### src/rtl/cache_mem_pkg.sv
// Shared definitions for the cache-to-main-memory arbiter: arbiter states,
// block geometry and the fill-address helper.
package cache_mem_pkg;

    localparam int ADDR_W      = 16;
    localparam int DATA_W      = 16;
    localparam int BLOCK_WORDS = 8;
    localparam int MEM_LATENCY = 4;
    localparam int CNT_W       = 4;
    localparam int IDX_W       = 3;
    localparam int BLK_LSB     = 4;

    typedef enum logic [1:0] {
        IDLE    = 2'd0,
        D_WRITE = 2'd1,
        D_FILL  = 2'd2,
        I_FILL  = 2'd3
    } state_t;

    // Word k of a 16-byte block; the block number is kept as-is, so the
    // last word of block 0xFFF0 is 0xFFFE and nothing wraps to 0x0000.
    function automatic logic [ADDR_W-1:0] fillAddr(
        input logic [ADDR_W-1:BLK_LSB] blk,
        input logic [IDX_W-1:0]        k
    );
        return {blk, k, 1'b0};
    endfunction

endpackage

### src/rtl/cache_mem_arbiter.sv
// Arbitrates I-cache and D-cache misses and D-cache write-throughs onto one
// main-memory port; fills are 8 back-to-back reads returned 4 cycles later.
module cache_mem_arbiter
    import cache_mem_pkg::*;
(
    input  logic              clk,
    input  logic              rst,
    input  logic              i_req,
    input  logic [ADDR_W-1:0] i_addr,
    output logic [DATA_W-1:0] i_data_out,
    output logic              i_data_valid,
    output logic [IDX_W-1:0]  i_word_idx,
    input  logic              d_req,
    input  logic              d_wr,
    input  logic [ADDR_W-1:0] d_addr,
    input  logic [DATA_W-1:0] d_data_in,
    output logic [DATA_W-1:0] d_data_out,
    output logic              d_data_valid,
    output logic [IDX_W-1:0]  d_word_idx,
    output logic              i_grant,
    output logic              d_grant,
    output logic              mem_enable,
    output logic              mem_wr,
    output logic [ADDR_W-1:0] mem_addr,
    output logic [DATA_W-1:0] mem_data_in,
    input  logic [DATA_W-1:0] mem_data_out,
    input  logic              mem_data_valid,
    output logic              busy,
    output state_t            dbgState
);

    // Handshake: a cache holds its req level until served; grant is high
    // while it owns memory; data_valid is a one-cycle strobe with no
    // back-pressure, so the cache must accept every word as it arrives.

    state_t                    state, nextState;
    logic [CNT_W-1:0]          issueCnt, retCnt;
    logic [ADDR_W-1:BLK_LSB]   blkQ;
    logic [ADDR_W-1:0]         wrAddrQ;
    logic [DATA_W-1:0]         wrDataQ;
    logic                      filling, issuing, retAccept, lastRet;

    assign filling   = (state == D_FILL) || (state == I_FILL);
    assign issuing   = filling && (issueCnt < CNT_W'(BLOCK_WORDS));
    // Returns with nothing outstanding are stale (e.g. issued before a reset).
    assign retAccept = filling && mem_data_valid && (issueCnt != retCnt);
    assign lastRet   = retAccept && (retCnt == CNT_W'(BLOCK_WORDS - 1));
    assign dbgState  = state;

    always_comb begin
        nextState = state;
        case (state)
            IDLE: begin
                if (d_req && d_wr)  nextState = D_WRITE;
                else if (d_req)     nextState = D_FILL;
                else if (i_req)     nextState = I_FILL;
            end
            D_WRITE:                nextState = IDLE;
            D_FILL, I_FILL: begin
                if (lastRet)        nextState = IDLE;
            end
            default:                nextState = IDLE;
        endcase
    end

    always_ff @(posedge clk) begin
        if (rst) begin
            state    <= IDLE;
            issueCnt <= '0;
            retCnt   <= '0;
            blkQ     <= '0;
            wrAddrQ  <= '0;
            wrDataQ  <= '0;
        end else begin
            state <= nextState;
            if (state == IDLE) begin
                issueCnt <= '0;
                retCnt   <= '0;
                if (nextState == D_WRITE) begin
                    wrAddrQ <= d_addr;
                    wrDataQ <= d_data_in;
                end
                if (nextState == D_FILL) blkQ <= d_addr[ADDR_W-1:BLK_LSB];
                if (nextState == I_FILL) blkQ <= i_addr[ADDR_W-1:BLK_LSB];
            end else begin
                if (issuing)   issueCnt <= issueCnt + 1'b1;
                if (retAccept) retCnt   <= retCnt + 1'b1;
            end
        end
    end

    always_comb begin
        mem_enable   = 1'b0;
        mem_wr       = 1'b0;
        mem_addr     = '0;
        mem_data_in  = '0;
        i_grant      = (state == I_FILL);
        d_grant      = (state == D_FILL) || (state == D_WRITE);
        busy         = (state != IDLE);
        i_data_valid = retAccept && (state == I_FILL);
        d_data_valid = retAccept && (state == D_FILL);
        i_data_out   = '0;
        d_data_out   = '0;
        i_word_idx   = '0;
        d_word_idx   = '0;
        if (state == D_WRITE) begin
            mem_enable  = 1'b1;
            mem_wr      = 1'b1;
            mem_addr    = wrAddrQ;
            mem_data_in = wrDataQ;
        end else if (issuing) begin
            mem_enable = 1'b1;
            mem_addr   = fillAddr(blkQ, issueCnt[IDX_W-1:0]);
        end
        if (i_data_valid) begin
            i_data_out = mem_data_out;
            i_word_idx = retCnt[IDX_W-1:0];
        end
        if (d_data_valid) begin
            d_data_out = mem_data_out;
            d_word_idx = retCnt[IDX_W-1:0];
        end
    end

endmodule

### config.mk
export PLATFORM = ihp-sg13g2
export DESIGN_NAME = cache_mem_arbiter
export DESIGN_NICKNAME = d
export VERILOG_FILES = /design/src/rtl/cache_mem_pkg.sv /design/src/rtl/cache_mem_arbiter.sv
export SDC_FILE = /design/constraint.sdc
export NUM_CORES = 1
export LEC_CHECK = 0
export BUFFER_PORTS_ARGS = -buffer_cell sg13g2_buf_2
export CAP_MARGIN = 40
export CORE_MARGIN = 24
export CORE_UTILIZATION = 44
export DETAILED_ROUTE_END_ITERATION = 10
export HOLD_SLACK_MARGIN = 0.12
export PLACE_DENSITY = 0.78
export SLEW_MARGIN = 40
export SYNTH_ARGS = -nofsm -noshare
export SYNTH_HDL_FRONTEND = slang
export SYNTH_SLANG_ARGS = --single-unit
### constraint.sdc
create_clock -name clk -period 1.1 [get_ports clk]
set_clock_uncertainty 0.2 [all_clocks]
set_input_delay 0.055 -clock clk [delete_from_list [all_inputs] [get_ports clk]]
set_output_delay 0.055 -clock clk [all_outputs]
set_load 0.01 [all_outputs]
After elaboration in Yosys (flattened, before gate mapping)
Index checks and enable logic that the tools add are counted.
- equality and inequality tests: 8
- $lt $le $gt $ge: 1
- mux-type cells: 17
- reduce and logical (&&, ||, !) cells: 16
- add/subtract/negate cells: 2
- operator list (cell ; count):
    16-bit two-way mux ; 5
    12-bit two-way mux ; 2
    4-bit by 1-bit adder with 4-bit output (second input constant) ; 2
    2-bit == test (second input constant) ; 4
    2-bit two-way mux ; 4
    1-bit logical AND ; 7
    3-bit two-way mux ; 2
    2-bit one-hot mux with 3 select lines ; 1
    2-bit by 1-bit == test with 1-bit output (second input constant) ; 2
    4-bit by 3-bit == test with 1-bit output (second input constant) ; 1
    4-bit less-than comparator (second input constant) ; 1
    4-bit != test ; 1
    2-bit AND reduction ; 2
    2-bit nonzero test ; 2
    2-bit OR reduction ; 2
    1-bit two-way mux ; 3
    2-bit zero test ; 1
    1-bit logical OR ; 2
- register bits: 54
- logic and storage cells: 50
- output and inout port bits: 79

Logic depth before layout (Yosys ltp)
Gate-level depths: netlist (run 1).
- depth after elaboration: 10
- depth in mapped cells: 7
- gate-level depth less buffers: 4

Worst setup path before layout (run 1)
OpenSTA, ideal clock, no wires.
- path type: register -> output
- start: reg retCnt[0]
- end: out i_data_out[10]
- arrival time: 0.947 ns
- stages on the path, launching flop included: 7
- setup slack: -0.102 ns
- path buffers: 2
- data required time: 0.845 ns
- cell sequence: dfrbpq_1 xor2_1 nor4_2 buf_8 nor3_2 buf_8 and2_1
- word-level cells in the longest chain between the ends: 4
- RTL lines (what ; RTL line ; source):
    start: declaration ; cache_mem_arbiter.sv:37 ; logic [CNT_W-1:0] issueCnt, retCnt;
    start signal: assignment ; cache_mem_arbiter.sv:87 ; if (retAccept) retCnt <= retCnt + 1'b1;
    4-bit != test ; cache_mem_arbiter.sv:46 ; assign retAccept = filling && mem_data_valid && (issueCnt != retCnt);
    1-bit logical AND ; cache_mem_arbiter.sv:46 ;
    1-bit logical AND ; cache_mem_arbiter.sv:100 ; i_data_valid = retAccept && (state == I_FILL);
    via i_data_valid ; cache_mem_arbiter.sv:11 ; output logic i_data_valid,
    16-bit two-way mux ; cache_mem_arbiter.sv:115 ; if (i_data_valid) begin
    end: declaration ; cache_mem_arbiter.sv:10 ; output logic [DATA_W-1:0] i_data_out,
The timed path passes the listed nets, and every way through them passes these cells.

Worst setup path after layout (run 1)
- start: reg issueCnt[2]
- end: out i_data_out[14]
- word-level cells in the longest chain between the ends: 4
- RTL lines (what ; RTL line ; source):
    start: declaration ; cache_mem_arbiter.sv:37 ;
    start signal: assignment ; cache_mem_arbiter.sv:86 ; if (issuing) issueCnt <= issueCnt + 1'b1;
    4-bit != test ; cache_mem_arbiter.sv:46 ;
    1-bit logical AND ; cache_mem_arbiter.sv:46 ;
    1-bit logical AND ; cache_mem_arbiter.sv:100 ;
    16-bit two-way mux ; cache_mem_arbiter.sv:115 ;
No other way between the ends.

==> metrics.cfg, run 1 <==
[outcome]
status=complete, but fails checks
violations=negative setup slack

[setup_path]
crit_top_cell=buf_2
cp-end-kind=primary output
crit_required_ns=0.84
cp-start-kind=register
worstPathCellList=xor2_1, nor4_2, nor3_2, buf_2, and2_1, buf_2
crit_arrival_ns=1.30
cp_slowest_cell=nor4_2
path_class=reg2out
worst-path-max-fanout=8
cp_slowest_stage_delay_ns=0.26

[drt]
metal3WireLength_mm=9.59
initialDrtViolationCount=506
metal2Wirelength_mm=13.0
drc=0
postRouteAntennaNets=0
dr_wl_metal4_mm=3.03
vias=4530
first_pass_iters=4
route.detailed.wl_per_inst_um=34.9
vias_per_cell=6.17
routed_wl_mm=25.6

[sta]
period_needed_ns=1.56
finalCritPeriodShare=1.42
hold_violations=0
worst_pin_slew_ns=0.286
fmax_mhz=642
maxSlewHeadroom=0.886
drv_fanout=0
drv_slew=0
fin_ws_ns=-0.458
rsz0062_at_grt=yes
setup_viol=132

[logic_synthesis]
post_synth_instance_area_um2=5460
synth_cell_types=27
syn_inst=375
ys_seq_area_frac=0.485
synth_seq_cells=54
yosysTopAreaCellShare=0.485
synth_area_leaders=dfrbpq_1 (48%), and2_1 (9.5%), nand2_1 (9.2%)
synth.avg_cell_area_um2=14.5
synth_top_area_cell=dfrbpq_1
yosys_warnings=1

[cts]
clockRootBuffer=buf_4
numCtsBuffers=9
clock_latency_ns=0.25
clk_pin_slew_ns=0.07
ctsLongestPathBuffers=2
h-tree-depth=3
cts_tree=done
clkSinkCount=54
hold_buffers=70

[power_and_ir_drop]
pwr-share-comb=0.246
power_uw=4950
switching_share=0.227
p_leak_uw=0.208
clockPowerShare=0.182
seqPwrFrac=0.572
p_sw_uw=1120
p_per_area_nw_per_um2=460
ir_worst_vdd_uv=8340
intPower_uw=3830

[floorplan]
top_level_ports=149
fp.dieW_um=159
num_rows=28
taps=0
dieArea_um2=25400
die_h_um=159
core-area_um2=11700
initial_core_util=0.465

[min_path]
hold_class=in2reg

[global_routing]
grt-ovfl-total=0
antenna_found_initial=0
grt_pass1_vias=3973
grt_use_total=0.100
grt_pass1_wl_mm=29.0
grt_max_degree=9

[placement]
dpl.cell_count=613
hpwl_mm=13.1
place_ws_ns=-0.160
gp_congestion=0.640
port_buffers=144

[run]
cap_violations=0

[cells_and_area]
layout-drive-gt1-share=0.490
final_common_cell=buf_2
syn_to_final_growth_pct=97.2
num_antenna_cells=0
stdcell_count=734
nets=799
fillers=267
final_cell_mix=buf_2 (157), dlygate4sd3_1 (70), nand2_2 (55)
final_util=0.917

==> Yosys cell counts <==
library cell,n
nand4_1,2
or4_2,1
xnor2_1,1
or3_2,3
nor3_1,15
nor2b_1,3
nand3b_1,1
dfrbpq_1,54
a21oi_1,38
nor2_2,1
tiehi,1
inv_1,20
nor3_2,1
and3_1,1
or2_1,3
buf_8,3
nor4_2,2
o21ai_1,18
nor2_1,30
nand3_1,4
buf_1,20
buf_4,1
and2_1,57
buf_2,4
a22oi_1,15
xor2_1,7
nand2_1,69
==> registers in the layout, summed over array words and instances (netlist names) <==
signal    flops
wrAddrQ      16
wrDataQ      16
blkQ         12
issueCnt      4
retCnt        4
dbgState      2
==> what timing repair did <==
action / CTS / global route
pin swaps: 69 / 52
gates resized for setup: 85 / 146
hold endpoints to repair: 54 / 2
setup buffers: 21 / 19
setup endpoints to repair: 103 / 132
==> critical path, delay by kind of cell, from the launching register on <==
kind                   cells  cell delay [ns]
XOR/XNOR                   1             0.12
flip-flops                 1             0.21
AND/OR/NAND/NOR            3             0.49
buffers and inverters      2             0.24
==> kinds of logic after synthesis <==
logic type | count (synthesis) | share of synthesized area
simple gates | 193 | 0.301
flops | 54 | 0.485
other cells | 1 | 0.00133
xor+xnor | 8 | 0.0213
buf+inv | 48 | 0.0688
compound gates | 71 | 0.123
==> per-layer routing <==
layer   vias to the layer above  part of all wire  GRT usage
Metal1                     1926                 -          -
Metal2                     2208              0.51      0.272
Metal3                      392              0.37      0.141
Metal4                        4              0.12    0.00421
Metal5                        -           0.00047          0
==> metrics by stage <==
stage,hold slack [ns],instance area [um2],setup TNS (ns)
floorplan,-0.0400,5920,-0.737
CTS,-0.00584,9660,-25.07
finish,0.0611,10800,-40.74
global placement,0.0278,7600,-3.37
global route,0.0612,10800,-46.99
detailed placement,0.0331,7600,-5.33
==> power by group through the flow <==
| stage | Clock [uW] | Sequential, uW | Combinational, uW |
|---|---|---|---|
| 2_1_floorplan | 0 | 2850 | 281 |
| 3_3_place_gp | 0 | 2860 | 529 |
| 3_5_place_dp | 0 | 2860 | 542 |
| 4_1_cts | 828 | 2820 | 851 |
| 5_1_grt | 960 | 2830 | 1280 |
| 6_report | 900 | 2830 | 1220 |
==> final timing paths <==
| path | from | to | slack, ns | cells after the start |
|---|---|---|---|---|
| setup reg to reg | dbgState[1] | blkQ[5] | -0.38 | 8 |
| setup / recovery | issueCnt[2] | i_data_out[14] | -0.46 | 6 |
| hold reg to reg | wrAddrQ[5] | wrAddrQ[5] | 0.11 | 2 |
| hold / removal | i_req | dbgState[0] | 0.06 | 5 |
==> area by class of cell <==
cell class | instances | area [um2] | share of cell area
clock buffers | 14 | 167 | 0.0155
clock inverters | 2 | 10.9 | 0.00101
inverters | 20 | 122 | 0.0113
multi-input cells | 272 | 2930 | 0.272
flip-flops and latches | 54 | 2660 | 0.248
tie cells | 54 | 392 | 0.0364
repair buffers | 318 | 4470 | 0.416
Note: power is estimated with default switching activity, not from simulation.
==> run 2: changes to the inputs <==
ABC_AREA = 1   (was not set)
CORE_UTILIZATION = 46   (was 44)
PLACE_DENSITY = 0.79   (was 0.78)
==> run 2 against run 1 <==
The flow finishes with violations (negative hold slack, negative setup slack). Power is 16% higher. Critical path depth is 5 higher. First-iteration DRC count is 33% lower. Core utilization is 4.1 points lower. Hold slack worse by 0.077 ns. Non-clock buffer count is 14 lower. Via count is 5.0% lower. Routed wire length is 13% lower. Sequential share of layout area is 0.52 points lower. Sequential power is 7.8% higher. Setup slack better by 0.022 ns. Global-route usage hardly changed.
==> metrics.cfg, run 2 <==
[outcome]
status=complete, but fails checks
violations=negative hold slack, negative setup slack

[cts]
numCtsBuffers=9
h-tree-depth=3
clk_pin_slew_ns=0.05
cts_tree=done
clkSinkCount=54
ctsLongestPathBuffers=2
hold_buffers=50
clockRootBuffer=buf_4
clock_latency_ns=0.23

[drt]
drc=0
vias=4303
postRouteAntennaNets=0
metal2Wirelength_mm=11.9
routed_wl_mm=22.3
route.detailed.wl_per_inst_um=28.5
first_pass_iters=4
top_layer=Metal5
metal3WireLength_mm=8.64
initialDrtViolationCount=341
dr_wl_metal4_mm=1.67
vias_per_cell=5.50

[logic_synthesis]
yosys_warnings=1
synth-main-ff-cell=dfrbpq_1
post_synth_instance_area_um2=6050
synth_top_area_cell=dfrbpq_1
synth.avg_cell_area_um2=13.9
yosysTopAreaCellShare=0.437
ys_seq_area_frac=0.437
ys_top_cells_by_count=nor2_1 (60), inv_1 (58), dfrbpq_1 (54)
yosysMostFrequentCell=nor2_1
synth_area_leaders=dfrbpq_1 (44%), nor3_2 (8.1%), nor2_1 (7.2%)
synth_seq_cells=54
synth_cell_types=25
syn_inst=435

[setup_path]
cp-start-kind=register
critical_path_buf_inv_count=2
worstPathCellList=xor2_1, nor2_1, nand2_2, nand3_1, nand2_1, nand2b_2, nor2_2, buf_8, buf_8, nor2_2, nor3_2
cp_slowest_stage_delay_ns=0.22
path_class=reg2reg
crit_required_ns=0.99
cp-end-kind=register
worst-path-stages=11
crit_arrival_ns=1.43
critPathTopFamily=simple AND/OR/NAND/NOR gates
crit_start=issueCnt[2]
cp_slowest_cell=dfrbpq_1
ff2ff_path_depth=11
r2r-start=issueCnt[2]
worst-path-max-fanout=6

[cells_and_area]
nets=847
fin_area_um2=11000
num_antenna_cells=0
fillers=357
top_regs=wrAddrQ: 16 flops, wrDataQ: 16 flops, blkQ: 12 flops
final_cell_mix=buf_2 (160), nor2_2 (87), nor3_2 (57)
syn_to_final_growth_pct=81.3
final_common_cell=buf_2
stdcell_count=782
layout-drive-gt1-share=0.542
final_util=0.876

[min_path]
hold_class=in2reg
hold_depth=6
hold_path.startpoint=mem_data_valid

[floorplan]
num_rows=29
top_level_ports=149
core-area_um2=12500
fp.dieW_um=163
dieArea_um2=26500
taps=0
die_h_um=163
initial_core_util=0.483

[sta]
fin_hold_ws_ns=-0.0164
hold_violations=1
period_needed_ns=1.54
fin_ws_ns=-0.437
drv_slew=0
drv_fanout=0
finalSetupTns_ns=-40.47
setup_viol=128
finalCritPeriodShare=1.40
maxSlewHeadroom=0.888
rsz0062_at_grt=yes
worst_pin_slew_ns=0.282
fmax_mhz=651

[global_routing]
grt_pass1_vias=4133
antenna_found_initial=0
grt_use_total=0.100
grt_max_degree=9
grt-ovfl-total=0
grt_pass1_wl_mm=29.5

[placement]
gp_congestion=0.634
dpl.cell_count=694
placed_cell_area_um2=8530
hpwl_mm=13.7
port_buffers=144

[power_and_ir_drop]
p_per_area_nw_per_um2=526
ir_worst_vdd_uv=11000
p_leak_uw=0.231

[run]
cap_violations=0

[run 2: layer usage]
| metal | track usage | vias up |
|---|---|---|
| Metal4 | 0.00670 | 4 |
| Metal5 | 0 | - |
| Metal3 | 0.141 | 226 |
| Metal1 | - | 2047 |
| Metal2 | 0.269 | 2026 |
[run 2: logic make-up (layout without fill, tap and decap cells)]
logic type      Yosys count  after routing  share of synthesized area
flops                    54             54                      0.437
compound gates           42             42                     0.0645
xor+xnor                  5              5                     0.0120
other cells               1             54                    0.00120
buf+inv                  85            379                     0.0960
simple gates            248            248                      0.389
[run 2: worst paths after layout]
| check | to | slack (ns) |
|---|---|---|
| worst max-delay path | wrAddrQ[3] | -0.44 |
| worst min-delay path | retCnt[3] | -0.02 |
| worst max register to register | wrAddrQ[3] | -0.44 |
| worst min register to register | wrDataQ[6] | 0.12 |
[run 2: metrics by stage]
step                power, uW  setup slack [ns]
finish                   5760            -0.437
global route             5970            -0.504
CTS                      5430            -0.348
detailed placement       4310            -0.361
global placement         4260            -0.305
floorplan                3750            -0.250
[run 2: area by class of cell]
type | instances | area [um2] | share of cell area
Clock inverter | 2 | 10.9 | 0.000993
Clock buffer | 14 | 167 | 0.0152
Inverter | 59 | 365 | 0.0333
Tie cell | 54 | 392 | 0.0357
Sequential cell | 54 | 2660 | 0.242
Multi-Input combinational cell | 295 | 3390 | 0.309
Timing Repair Buffer | 304 | 3990 | 0.364
[run 2: where the power goes]
part           switching, uW  internal (uW)
combinational            876           1000
sequential               113           2940
clock                    472            359
total                   1460           4300
[run 2: repair_timing]
| action | in CTS | in global routing |
|---|---|---|
| endpoints found under the hold margin | 53 | 3 |
| setup buffers | 17 | 14 |
| gates resized for setup | 131 | 75 |
| pin swaps | 19 | 28 |
| setup endpoints to repair | 127 | 129 |
[run 2: tightest hold or removal path: cells and delay by family]
kind	cells	cell delay [ns]
buffers and inverters	3	0.18
AND/OR/NAND/NOR	2	0.10
AO/OA/AOI/OAI	1	0.06
